File: config.mk
export PLATFORM = ihp-sg13g2
export DESIGN_NAME = ro_puf_ctrl
export DESIGN_NICKNAME = d
export VERILOG_FILES = /design/src/rtl/ro_puf_pkg.sv /design/src/rtl/ro_edge_counter.sv /design/src/rtl/ro_puf_ctrl.sv
export SDC_FILE = /design/constraint.sdc
export NUM_CORES = 1
export LEC_CHECK = 0
export BUFFER_PORTS_ARGS = -buffer_cell sg13g2_buf_1
export CORE_MARGIN = 17
export CORE_UTILIZATION = 38
export DETAILED_ROUTE_END_ITERATION = 6
export PLACE_DENSITY = 0.62
export SKIP_LAST_GASP = 1
export SLEW_MARGIN = 20
export SYNTH_ARGS = -nofsm -noshare
export SYNTH_HDL_FRONTEND = slang
export SYNTH_HIERARCHICAL = 1
export SYNTH_SLANG_ARGS = --single-unit
File: constraint.sdc
create_clock -name clk -period 4.1 [get_ports clk]
set_input_delay 0.41 -clock clk [delete_from_list [all_inputs] [get_ports clk]]
set_output_delay 0.41 -clock clk [all_outputs]
set_load 0.03 [all_outputs]
File: src/rtl/ro_puf_pkg.sv
`default_nettype none
// ============================================================================
//  Module      : ro_puf_pkg
//  Description : Shared FSM state encoding and default constants for the
//                ring-oscillator PUF sequencer.
//  Revision    : 1.0 - initial release
// ============================================================================
package ro_puf_pkg;

    localparam int c_num_ro_dflt     = 16;
    localparam int c_cnt_w_dflt      = 16;
    localparam int c_win_w_dflt      = 16;
    localparam int c_settle_cyc_dflt = 8;

    typedef enum logic [2:0] {
        IDLE    = 3'd0,
        SETTLE  = 3'd1,
        COUNT   = 3'd2,
        COMPARE = 3'd3,
        DONE    = 3'd4
    } ro_puf_state_t;

endpackage
`default_nettype wire

File: src/rtl/ro_edge_counter.sv
`default_nettype none
// ============================================================================
//  Module      : ro_edge_counter
//  Description : Synchronizes one raw oscillator output, detects rising edges
//                and counts them while enabled. RO_PUF_SAT_EN selects a
//                saturating counter; otherwise the count wraps.
//  Revision    : 1.0 - initial release
// ============================================================================
module ro_edge_counter
    import ro_puf_pkg::*;
#(
    parameter int CNT_W = c_cnt_w_dflt
) (
    input  logic             clk,
    input  logic             rst,
    input  logic             ro_in,
    input  logic             clr,
    input  logic             cnt_en,
    output logic [CNT_W-1:0] cnt
);

    logic             r_sync1;
    logic             r_sync2;
    logic             r_prev;
    logic [CNT_W-1:0] r_cnt;
    logic             w_rise;
    logic             w_inc;

    // ro_in is asynchronous to clk; two flops before anything looks at it.
    always_ff @(posedge clk) begin
        if (rst) begin
            r_sync1 <= 1'b0;
            r_sync2 <= 1'b0;
            r_prev  <= 1'b0;
        end else begin
            r_sync1 <= ro_in;
            r_sync2 <= r_sync1;
            r_prev  <= r_sync2;
        end
    end

    assign w_rise = r_sync2 & ~r_prev;

`ifdef RO_PUF_SAT_EN
    assign w_inc = cnt_en & w_rise & ~(&r_cnt);
`else
    assign w_inc = cnt_en & w_rise;
`endif

    always_ff @(posedge clk) begin
        if (rst || clr) begin
            r_cnt <= '0;
        end else if (w_inc) begin
            r_cnt <= r_cnt + CNT_W'(1);
        end
    end

    assign cnt = r_cnt;

endmodule
`default_nettype wire

File: src/rtl/ro_puf_ctrl.sv
`default_nettype none
// ============================================================================
//  Module      : ro_puf_ctrl
//  Description : Ring-oscillator PUF sequencer: enables an oscillator pair,
//                counts edges over a programmable window and compares them.
//                RO_PUF_SAT_EN (in ro_edge_counter) selects saturating counts.
//  Revision    : 1.0 - initial release
// ============================================================================
module ro_puf_ctrl
    import ro_puf_pkg::*;
#(
    parameter int NUM_RO     = c_num_ro_dflt,
    parameter int SEL_W      = $clog2(NUM_RO),
    parameter int CNT_W      = c_cnt_w_dflt,
    parameter int WIN_W      = c_win_w_dflt,
    parameter int SETTLE_CYC = c_settle_cyc_dflt
) (
    input  logic              clk,
    input  logic              rst,
    input  logic              start,
    input  logic [SEL_W-1:0]  sel_a,
    input  logic [SEL_W-1:0]  sel_b,
    input  logic [WIN_W-1:0]  win_cycles,
    input  logic [NUM_RO-1:0] ro_out,
    output logic [NUM_RO-1:0] ro_en,
    output logic              busy,
    output logic              done,
    output logic              response,
    output logic              err,
    output logic [CNT_W-1:0]  cnt_a,
    output logic [CNT_W-1:0]  cnt_b
);

    localparam int               c_set_w    = $clog2(SETTLE_CYC);
    localparam int               c_tmr_w    = (WIN_W > c_set_w) ? WIN_W : c_set_w;
    localparam logic [SEL_W:0]   c_num_ro_w = (SEL_W + 1)'(NUM_RO);

    ro_puf_state_t     r_state;
    ro_puf_state_t     w_next;

    logic [SEL_W-1:0]  r_sel_a;
    logic [SEL_W-1:0]  r_sel_b;
    logic [SEL_W-1:0]  w_sel_a_nxt;
    logic [SEL_W-1:0]  w_sel_b_nxt;
    logic [WIN_W-1:0]  r_win;
    logic [c_tmr_w-1:0] r_timer;

    logic              w_accept;
    logic              w_illegal;
    logic              w_settle_end;
    logic              w_count_end;
    logic              w_cnt_clr;
    logic              w_cnt_en;
    logic              w_active_nxt;

    logic [NUM_RO-1:0] w_oh_nxt;
    logic [NUM_RO-1:0] w_oh_a;
    logic [NUM_RO-1:0] w_oh_b;
    logic [NUM_RO-1:0] r_ro_en;
    logic              w_ro_a;
    logic              w_ro_b;

    logic [CNT_W-1:0]  w_cnt_a;
    logic [CNT_W-1:0]  w_cnt_b;
    logic [CNT_W-1:0]  r_cnt_a;
    logic [CNT_W-1:0]  r_cnt_b;
    logic              r_resp;
    logic              r_err;

    assign w_accept  = (r_state == IDLE) && start;
    assign w_illegal = (sel_a == sel_b)
                     || ({1'b0, sel_a} >= c_num_ro_w)
                     || ({1'b0, sel_b} >= c_num_ro_w);

    assign w_settle_end = (r_timer == c_tmr_w'(SETTLE_CYC - 1));
    assign w_count_end  = (r_timer == (c_tmr_w'(r_win) - c_tmr_w'(1)));

    // ------------------------------------------------------------------
    // FSM: state register
    // ------------------------------------------------------------------
    always_ff @(posedge clk) begin
        if (rst) begin
            r_state <= IDLE;
        end else begin
            r_state <= w_next;
        end
    end

    // ------------------------------------------------------------------
    // FSM: next-state logic
    // ------------------------------------------------------------------
    always_comb begin
        w_next = r_state;
        case (r_state)
            IDLE: begin
                if (start) begin
                    w_next = w_illegal ? DONE : SETTLE;
                end
            end
            SETTLE: begin
                if (w_settle_end) begin
                    w_next = (r_win == '0) ? COMPARE : COUNT;
                end
            end
            COUNT: begin
                if (w_count_end) begin
                    w_next = COMPARE;
                end
            end
            COMPARE: w_next = DONE;
            DONE:    w_next = IDLE;
            default: w_next = IDLE;
        endcase
    end

    // ------------------------------------------------------------------
    // FSM: outputs
    // ------------------------------------------------------------------
    always_comb begin
        busy         = (r_state != IDLE);
        done         = (r_state == DONE);
        w_cnt_clr    = (r_state == SETTLE);
        w_cnt_en     = (r_state == COUNT);
        w_active_nxt = (w_next == SETTLE) || (w_next == COUNT);
    end

    // Window/settle timer restarts on every state change.
    always_ff @(posedge clk) begin
        if (rst || (w_next != r_state)) begin
            r_timer <= '0;
        end else if (w_cnt_clr || w_cnt_en) begin
            r_timer <= r_timer + c_tmr_w'(1);
        end
    end

    assign w_sel_a_nxt = w_accept ? sel_a : r_sel_a;
    assign w_sel_b_nxt = w_accept ? sel_b : r_sel_b;

    always_comb begin
        w_oh_nxt = '0;
        w_oh_a   = '0;
        w_oh_b   = '0;
        for (int i = 0; i < NUM_RO; i++) begin
            w_oh_nxt[i] = (w_sel_a_nxt == SEL_W'(i)) || (w_sel_b_nxt == SEL_W'(i));
            w_oh_a[i]   = (r_sel_a == SEL_W'(i));
            w_oh_b[i]   = (r_sel_b == SEL_W'(i));
        end
    end

    // Only the selected pair reaches the synchronizers.
    assign w_ro_a = |(ro_out & w_oh_a);
    assign w_ro_b = |(ro_out & w_oh_b);

    // Enables come straight from a flop so the oscillator bank never sees
    // decode glitches.
    always_ff @(posedge clk) begin
        if (rst) begin
            r_ro_en <= '0;
            r_sel_a <= '0;
            r_sel_b <= '0;
            r_win   <= '0;
            r_resp  <= 1'b0;
            r_err   <= 1'b0;
            r_cnt_a <= '0;
            r_cnt_b <= '0;
        end else begin
            r_ro_en <= w_active_nxt ? w_oh_nxt : '0;
            if (w_accept) begin
                r_sel_a <= sel_a;
                r_sel_b <= sel_b;
                r_win   <= win_cycles;
                r_err   <= w_illegal;
                r_resp  <= 1'b0;
                r_cnt_a <= '0;
                r_cnt_b <= '0;
            end else if (r_state == COMPARE) begin
                r_cnt_a <= w_cnt_a;
                r_cnt_b <= w_cnt_b;
                r_resp  <= (w_cnt_a > w_cnt_b);
            end
        end
    end

    ro_edge_counter #(
        .CNT_W (CNT_W)
    ) u_cnt_a (
        .clk    (clk),
        .rst    (rst),
        .ro_in  (w_ro_a),
        .clr    (w_cnt_clr),
        .cnt_en (w_cnt_en),
        .cnt    (w_cnt_a)
    );

    ro_edge_counter #(
        .CNT_W (CNT_W)
    ) u_cnt_b (
        .clk    (clk),
        .rst    (rst),
        .ro_in  (w_ro_b),
        .clr    (w_cnt_clr),
        .cnt_en (w_cnt_en),
        .cnt    (w_cnt_b)
    );

    assign ro_en    = r_ro_en;
    assign response = r_resp;
    assign err      = r_err;
    assign cnt_a    = r_cnt_a;
    assign cnt_b    = r_cnt_b;

endmodule
`default_nettype wire

==> results.md, run 1 <==
* Root Buffer: buf_8
* Final hold vios at 0
* Post-DRT Antenna Nets at 0
* Diodes inserted at 0
* Fin crit share at 54.7%
* Global-route wire length before repair at 42200 um
* Worst-margin pin slew at 485 ps
* Post-synth cell types at 38
* GPL Wtd Cong at 0.552
* Post-CTS Resized at 0
* Setup TNS at 0 ps
* Iter 0 DRT Violations at 314
* Nets at 1200
* Setup ws final at 1860 ps
* Achievable Freq at 445 MHz
* Sw frac at 17.3%
* Non-Filler Instances at 1158
* Unrepaired setup endpoints after global routing: false
* Vias at 6459
* Die W at 226 um
* Full die area at 51100 um2
* Post-CTS Setup Bufs at 0
* Clock Skew at 9.66 ps
* Req. time, crit path at 4340 ps
* Max-fanout violation count at 1
* # clock sinks at 131
* GRT overflow at 0
* Port bufs at 94
* Vias in the first global route at 6681
* Cell area after synthesis at 14000 um2
* Clock buffer depth at 3
* Synth Flop Type: dfrbpq_1
* Die Y at 226 um
* Worst-skew pair later-pin latency at 370 ps
* Total Routing Usage GR at 6.91%
* WHS at 212 ps
* DR WL/cell at 22.3 um
* Filler cells at 2191
* Dpl ws at 1820 ps
* CP Launch Type: flip-flop
* Crit path from: r_win[0]
* Design area at 16900 um2
* Drt drc at 0
* Total Power at 3.65 mW
* Initial antenna violation count at 0
* Fin crit period at 2240 ps
* CTS clk-pin slew, worst paths at 30 ps
* Final setup viols at 0
* DRT Wirelength at 25800 um
* Cells after Synth at 895
* Pre-antenna DRT Iters at 4
* Setup crit end kind: flip-flop
* CP Max Fanout at 8
* Synth-to-Final Area Change at 20.6%
* DR vias/cell at 5.58
* Clock share of power at 44.6%
* Pwr dens at 216 nW/um2
* LEAKAGE at 1280 nW
* CTS tree: built
* Maximum VDD drop at 0.00824 V
* FF+latch count, synth at 131
* Int Power at 3.02 mW
* Dpl cells at 1106
* Utilization after layout at 46.7%
* Max Cap Viol at 0
* Initial Util at 38.7%
* Status: complete, but fails checks
* Layout cell share with drive strength beyond 1 at 6.48%
* Ys Warns at 5
* Min-delay src: win_cycles[11]
* Inserted Clock Buffers at 49
* Crit path DAT at 2480 ps
* Dpl cell area at 15400 um2
* Cts hold-fix bufs at 0
* Tap Cells at 0
* H-tree Lvls at 5
* Mean area per synthesized cell at 15.7 um2
* Psw at 631 uW
* Comb pwr share at 6.4%
* Largest net degree at the start of global routing at 17
* Setup CP Type: reg -> reg
* Failing checks: max-fanout violations
* # rows at 50
* Worst min-delay path class: in -> reg
* Max Slew Vio Count at 0
* Worst rel slew slack at 80.7%
* Register area share after synthesis at 45.8%
* Hpwl dp at 20200 um
* Core Region at 36200 um2
* Sequential Power Share at 48.9%
* Io pins at 95
* Worst R2R Start: r_win[0]
-- state kept, by name, summed over array words and instances, names as in the netlist, 3 cells and up --
name,count
r_timer,16
u_cnt_a/cnt,16
cnt_b,16
r_win,16
ro_en,16
r_sel_b,4
cnt_a,16
r_sel_a,4
u_cnt_b/cnt,16
r_state,3
-- cell usage after synthesis (all sizes together), types with 3 or more instances --
cell | n | area, um2
a21oi | 78 | 708
a221oi | 5 | 72.6
a22oi | 18 | 195
and2 | 19 | 172
and4 | 3 | 45.4
buf | 63 | 619
dfrbpq | 131 | 6420
inv | 27 | 147
mux2 | 22 | 401
mux4 | 10 | 381
nand2 | 172 | 1250
nand2b | 22 | 200
nand3 | 13 | 118
nand3b | 14 | 178
nand4 | 24 | 261
nor2 | 82 | 635
nor2b | 33 | 299
nor3 | 16 | 145
nor4 | 15 | 207
o21ai | 43 | 390
or2 | 6 | 56.2
or3 | 10 | 134
or4 | 4 | 65.3
tiehi | 3 | 21.8
xnor2 | 40 | 581
xor2 | 18 | 261
-- path summary, 6_finish.rpt --
check	end	slack (ps)	cells after the start
min reg2reg	u_cnt_a/r_sync2	250	1
max	r_timer[4]	1860	9
min	r_win[11]	210	3
max reg2reg	r_timer[4]	1860	9
-- power by group through the flow --
stage	combinational, mW	clock [mW]	sequential [mW]
final	0.235	1.63	1.79
after global routing	0.262	1.73	1.79
after CTS	0.234	1.66	1.79
after detailed placement	0.233	0	1.80
after global placement	0.231	0	1.80
after floorplan	0.193	0	1.80
-- worst max-delay path, stage by stage (launching register included) --
cell and delay (ps):
dfrbpq_1 220, nor4_2 310, nand3_1 270, or3_1 200, a21oi_1 80, nand4_1 220, a221oi_1 260, buf_1 230
buf_1 250, nor2_1 80
-- layout make-up --
class                   count  area, um2  share of cell area (%)
inverters                  27        147                   0.870
multi-input cells         671       6810                    40.3
tie cells                 131        951                    5.63
clock inverters             3       16.3                  0.0966
repair buffers            146       1060                    6.27
clock buffers              49       1500                    8.90
flip-flops and latches    131       6420                    38.0
-- kinds of logic after synthesis --
logic type	Yosys count	share of synthesized area (%)
AOI/OAI and AO/OA	146	9.93
xor gates and xnor gates	58	6.01
buffers and inverters	90	5.47
DFF	131	45.8
muxes	32	5.58
other	3	0.155
and+or+nand+nor	435	27.1
-- cell usage in the layout, fill, tap and decap left out, types with 14 or more instances in the layout --
| cell | n |
|---|---|
| buf_8 | 33 |
| nand2b_1 | 22 |
| and2_1 | 19 |
| inv_1 | 30 |
| tiehi | 131 |
| nand2_1 | 172 |
| nand4_1 | 24 |
| nor2b_1 | 33 |
| dfrbpq_1 | 131 |
| buf_1 | 146 |
| a22oi_1 | 18 |
| xor2_1 | 18 |
| xnor2_1 | 40 |
| buf_16 | 16 |
| o21ai_1 | 43 |
| mux2_1 | 21 |
| nor2_1 | 71 |
| nor3_1 | 16 |
| a21oi_1 | 78 |
| nand3b_1 | 14 |
-- routing by layer --
layer | track usage (%) | wire (um)
Metal5 | 0 | 0
Metal4 | 0 | 316
Metal3 | 10.9 | 11500
Metal2 | 17.4 | 14000
Power figures use the tool's default switching activity.
==> inputs of run 2 (changes only) <==
- clock period: 4.1 -> 2.2 ns (I/O delays scaled with it)
==> run 2 against run 1 <==
The flow still finishes with violations (max-fanout violations); total power is 87% higher; maximum frequency is 14% higher; cell count up 1.6%; non-clock buffer count increased by 19; clock power up 86%; largest cell class unchanged.
==> results.md, run 2 (synthesis gave the netlist of run 1 again) <==
* Root Buffer: buf_8
* Final hold vios at 0 (unchanged)
* Worst path cell trace: nor4_2, nand3_1, buf_1, or4_2, nand3_1, nor3_1, a221oi_1, buf_1, nor2_1
* Post-DRT Antenna Nets at 0 (unchanged)
* Failing checks: max-fanout violations
* # rows at 50 (unchanged)
* Critical Path Slowest Stage Cell: a221oi_1
* Sequential Power Share at 48.9% (about the same)
* Core Region at 36200 um2 (unchanged)
* Post-CTS Resized at 0 (unchanged)
* Psw at 1.17 mW (+86%)
* Diodes inserted at 0 (unchanged)
* Io pins at 95 (unchanged)
* Iter 0 DRT Violations at 270 (-14%)
* Worst hold path stage count at 3 (unchanged)
* Clock buffer depth at 3 (unchanged)
* DRT Wirelength at 26300 um (+1.8%)
* Worst min-delay path class: in -> reg
* Port bufs at 94 (unchanged)
* Status: complete, but fails checks
* Nets at 1219 (+1.6%)
* WHS at 29.1 ps (-183 ps)
* Crit path DAT at 2210 ps (-270 ps)
* Unrepaired setup endpoints after global routing: false
* Vias in the first global route at 6733 (+0.78%)
* Utilization after layout at 47.3% (+0.63 points)
* R2R setup slack at 230 ps (-1630 ps)
* CP Launch Type: flip-flop
* Worst-margin pin slew at 355 ps (-131 ps)
* Setup TNS at 0 ps (unchanged)
* FF+latch area at 6420 um2 (unchanged)
* Hold-critical path endpoint: r_win[5]
* Tap Cells at 0 (unchanged)
* Inserted Clock Buffers at 49 (unchanged)
* Layout cell share with drive strength beyond 1 at 6.71% (+0.24 points)
* Filler cells at 2154 (-1.7%)
* CP Max Fanout at 7 (-1)
* Max Slew Vio Count at 0 (unchanged)
* Largest net degree at the start of global routing at 17 (unchanged)
* Pwr dens at 398 nW/um2 (+84%)
* Setup CP Type: reg -> reg
* CTS clk-pin slew, worst paths at 30 ps (about the same)
* Die W at 226 um (unchanged)
* # clock sinks at 131 (unchanged)
* DR vias/cell at 5.51 (-1.2%)
* Final setup viols at 0 (unchanged)
* Vias at 6484 (+0.39%)
* Multi-input gate area at 6810 um2 (unchanged)
* Hpwl dp at 20400 um (+1.2%)
* DR WL/cell at 22.3 um (+0.18%)
* Initial antenna violation count at 0 (unchanged)
* GRT overflow at 0 (unchanged)
* Commonest non-fill, non-tap cell in the layout: nand2_1
* Worst r2r dst: r_timer[3]
* GPL Wtd Cong at 0.549 (-0.53%)
* Synth-to-Final Area Change at 22.2%
* CP max stage delay at 330 ps (+20 ps)
* Clock share of power at 44.4% (-0.2 points)
* Global-route wire length before repair at 42200 um (about the same)
* Setup crit end kind: flip-flop
* Max-fanout violation count at 1 (unchanged)
* Clock Skew at 6.96 ps (-2.70 ps)
* Total Routing Usage GR at 6.94% (+0.026 points)
* Dpl cell area at 15500 um2 (+0.52%)
* Design area at 17100 um2 (+1.3%)
* Die Y at 226 um (unchanged)
* Int Power at 5.64 mW (+87%)
* Full die area at 51100 um2 (unchanged)
* Worst R2R Start: r_win[0]
* Fin crit share at 89.5% (+35 points)
* Pre-antenna DRT Iters at 4 (unchanged)
* Min-delay src: win_cycles[5]
* Commonest cells after routing, fill and taps aside: nand2_1, buf_1, dfrbpq_1, tiehi, a21oi_1
* Fin crit period at 1970 ps (-275 ps)
* LEAKAGE at 1270 nW (-0.54%)
* Drt drc at 0 (unchanged)
* Initial Util at 38.7% (unchanged)
* Maximum VDD drop at 0.00781 V (-5.3%)
* Max Cap Viol at 0 (unchanged)
* Sw frac at 17.2% (-0.057 points)
* Cells on worst reg2reg path at 9 (unchanged)
* Worst-skew pair later-pin latency at 370 ps (about the same)
* Comb pwr share at 6.7% (+0.3 points)
* Req. time, crit path at 2440 ps (-1900 ps)
* CTS tree: built
* Worst rel slew slack at 85.9% (+5.2 points)
* H-tree Lvls at 5 (unchanged)
* Achievable Freq at 508 MHz (+14%)
run 2: cell count changes in the layout (fill, tap and decap cells not counted), sizes merged:
cell         previous run  this run
dlygate4sd3             0         9
buf                   195       205
run 2: how the worst max path moves through the flow:
stage / start / slack, ps / to
floorplan: r_win[0] / 540 / r_timer[11]
global placement: r_win[0] / 250 / r_timer[4]
detailed placement: r_win[0] / 240 / r_timer[3]
CTS: r_win[0] / 220 / r_timer[3]
global route: r_win[0] / 30 / r_timer[3]
finish: r_win[0] / 230 / r_timer[3]
run 2: cell type report:
cell class	count	share of cell area (%)
clock buffer	49	8.78
clock inverter	3	0.0953
inverter	27	0.858
multi-input combinational	671	39.7
sequential	131	37.5
tie	131	5.55
timing repair buffer	165	7.51
run 2: through the flow:
step	worst slack, ps	power, mW	std cells
after floorplan	536	3.71	1023
after global routing	28.1	7.05	1177
after CTS	219	6.86	1176
final	230	6.81	1177
after detailed placement	243	3.80	1116
after global placement	252	3.79	1116
run 2: power by group through the flow:
stage               registers [mW]  logic (mW)  clock network (mW)
floorplan                     3.35       0.360                   0
global placement              3.36       0.437                   0
detailed placement            3.36       0.442                   0
CTS                           3.33       0.453                3.08
global route                  3.33       0.506                3.21
finish                        3.33       0.457                3.03
run 2: what timing repair did:
| item | CTS | global route |
|---|---|---|
| hold buffers | 8 | 1 |
| setup buffers | 0 | 0 |
| hold endpoints to repair | 8 | 1 |
run 2: critical path, delay by kind of cell (launching register included):
family	cells	cell delay, ps
AOI/OAI and AO/OA	1	330
buffers and inverters	2	400
DFF	1	210
and+or+nand+nor	6	920
run 2: routing by layer:
layer,track usage (%),wire [um],part of all wire (%),vias to the layer above
Metal1,-,-,-,3570
Metal2,17.2,14200,54,2859
Metal3,11.2,11700,45,55
Metal4,0,328,1.2,0
Metal5,0,0,0,-
==> inputs of run 3 (changes only) <==
- BUFFER_PORTS_ARGS: -buffer_cell sg13g2_buf_1 -> -buffer_cell sg13g2_buf_4
- CORE_UTILIZATION: 38 -> 59
- PLACE_DENSITY: 0.62 -> 0.88
==> run 3 against run 2 <==
Non-clock buffer count is 13 lower; cell count shrank 1.1%; critical path depth stayed put; final area grew 3.0%; sequential power barely moved; utilization grew 29 points; count of clock-buffer cells in the layout unchanged; the flow still finishes with violations (max-fanout violations); worst hold slack worse by 6.2 ps; clock skew is 0.80 ps higher; sequential cell count is the same; via count grew 5.9%.
==> results.md, run 3 (synthesis gave the netlist of run 1 again) <==
* GRT overflow at 0 (unchanged)
* # rows at 40 (-20%)
* Metal3 WL at 10500 um (-10%)
* Worst path cell trace: nor4_2, nand3_1, buf_1, or3_1, a21oi_1, nand4_1, nor2_2, buf_1, o21ai_1
* Wire length on Metal2 at 15600 um (+9.3%)
* Dpl cell area at 16100 um2 (+4.1%)
* # clock sinks at 131 (unchanged)
* Commonest cells after routing, fill and taps aside: nand2_1, dfrbpq_1, tiehi
* Req. time, crit path at 2440 ps (about the same)
* Maximum VDD drop at 0.00638 V (-18%)
* Layout cell share with drive strength beyond 1 at 14.5% (+7.8 points)
* LEAKAGE at 479 nW (-62%)
* CTS tree: built
* WL Metal4 at 1340 um (+310%)
* Vias in the first global route at 6754 (+0.31%)
* Worst rel slew slack at 86.0% (+0.14 points)
* GR Layer Usage Metal4 at 0.340% (+0.34 points)
* Worst-skew pair later-pin latency at 370 ps (about the same)
* Commonest non-fill, non-tap cell in the layout: nand2_1
* Diodes inserted at 0 (unchanged)
* Fin crit share at 91.5% (+1.9 points)
* Non-Filler Instances at 1164 (-1.1%)
* CP Max Fanout at 8 (+1)
* Port bufs at 94 (unchanged)
* Nets at 1206 (-1.1%)
* Die Y at 188 um (-17%)
* GPL Wtd Cong at 0.561 (+2.3%)
* Hpwl dp at 19700 um (-3.5%)
* Root Buffer: buf_8
* Critical Path Slowest Stage Cell: nor4_2
* Core Region at 23200 um2 (-36%)
* Initial Util at 60.3% (+22 points)
* Max Cap Viol at 0 (unchanged)
* DR WL/cell at 23.5 um (+5.5%)
* Setup crit end kind: flip-flop
* GRT busiest layer: Metal2
* Io pins at 95 (unchanged)
* Dpl cells at 1111 (-0.45%)
* Setup TNS at 0 ps (unchanged)
* Final hold vios at 0 (unchanged)
* Drt drc at 0 (unchanged)
* Vias at 6865 (+5.9%)
* Crit path DAT at 2250 ps (+40 ps)
* Setup CP Type: reg -> reg
* Synth-to-Final Area Change at 25.9%
* Metal3 Use GR at 14.2% (+3.0 points)
* Clock buffer depth at 3 (unchanged)
* Initial antenna violation count at 0 (unchanged)
* Pre-antenna DRT Iters at 5 (+1)
* CTS clk-pin slew, worst paths at 30 ps (about the same)
* Tap Cells at 0 (unchanged)
* DR vias/cell at 5.90 (+7.1%)
* CP max stage delay at 340 ps (about the same)
* H-tree Lvls at 5 (unchanged)
* Design area at 17600 um2 (+3.0%)
* Fin crit period at 2010 ps (+42.0 ps)
* Total Routing Usage GR at 10.5% (+3.6 points)
* Largest net degree at the start of global routing at 17 (unchanged)
* Status: complete, but fails checks
* Max-fanout violation count at 1 (unchanged)
* Failing checks: max-fanout violations
* Worst min-delay path class: in -> reg
* Worst-margin pin slew at 351 ps (-3.57 ps)
* Die W at 188 um (-17%)
* Iter 0 DRT Violations at 435 (+61%)
* CP Launch Type: flip-flop
* Clock Skew at 7.76 ps (+0.797 ps)
* Post-DRT Antenna Nets at 0 (unchanged)
* Metal2 usage at 29.4% (+12 points)
* CP delay by family, top: simple AND/OR/NAND/NOR gates
* Final setup viols at 0 (unchanged)
* Inserted Clock Buffers at 49 (unchanged)
* Max Slew Vio Count at 0 (unchanged)
* Unrepaired setup endpoints after global routing: false
* Pwr dens at 388 nW/um2 (-2.4%)
* DRT Wirelength at 27400 um (+4.3%)
* Full die area at 35400 um2 (-31%)
* Crit path buffers/inverters at 2 (unchanged)
* Global-route wire length before repair at 44200 um (+4.9%)
* Achievable Freq at 497 MHz (-2.1%)
* Filler cells at 950 (-56%)
* Cell mode on critical path: buf_1
[run 3: cell types whose count changed in the layout (fill, tap and decap cells not counted)]
cell / before / now
buf_4: 0 / 94
buf_2: 4 / 0
buf_1: 152 / 57
dlygate4sd3_1: 9 / 1
[run 3: per-layer routing]
| layer | up-vias | share of wire [%] |
|---|---|---|
| Metal3 | 231 | 38 |
| Metal4 | 2 | 4.9 |
| Metal2 | 3085 | 57 |
| Metal5 | - | 0.044 |
| Metal1 | 3547 | - |
[run 3: worst paths after layout]
path | startpoint | to | slack (ps) | cells after the start
setup / recovery | r_win[0] | ro_en[13] | 190 | 9
hold / removal | win_cycles[2] | r_win[2] | 20 | 3
setup reg to reg | r_win[0] | ro_en[13] | 190 | 9
hold reg to reg | u_cnt_b/r_sync1 | u_cnt_b/r_sync2 | 260 | 1
[run 3: area by class of cell]
type / instances / area (um2) / area share (%)
multi-input cells: 671 / 6810 / 38.6
flip-flops and latches: 131 / 6420 / 36.4
repair buffers: 152 / 1790 / 10.2
clock buffers: 49 / 1500 / 8.53
tie cells: 131 / 951 / 5.39
inverters: 27 / 147 / 0.833
clock inverters: 3 / 16.3 / 0.0926
[run 3: timing repair]
item                       CTS  global route
setup endpoints to repair    0             0
setup buffers                0             0
hold buffers                 1             0
hold endpoints to repair     1             0
resized for setup            0             0
[run 3: stage by stage]
| stage | hold WS (ps) | utilization (%) | setup slack, ps | total power, mW |
|---|---|---|---|---|
| 6_report | 23.0 | 75.9 | 188 | 6.85 |
| 5_1_grt | 5.44 | 75.9 | 104 | 7.04 |
| 4_1_cts | 1.58 | 75.9 | 246 | 6.86 |
| 3_5_place_dp | 255 | 69.3 | 284 | 3.82 |
| 3_3_place_gp | 251 | 69.3 | 368 | 3.81 |
| 2_1_floorplan | 243 | - | 536 | 3.71 |
[run 3: tightest hold or removal path, cell delays in order]
cell and delay [ps]:
buf_4 60, nand2_1 30, a21oi_1 40
[run 3: power breakdown]
group          internal, mW  switching, mW
clock                  2.16          0.873
sequential             3.30         0.0356
combinational         0.210          0.276
total                  5.66           1.18
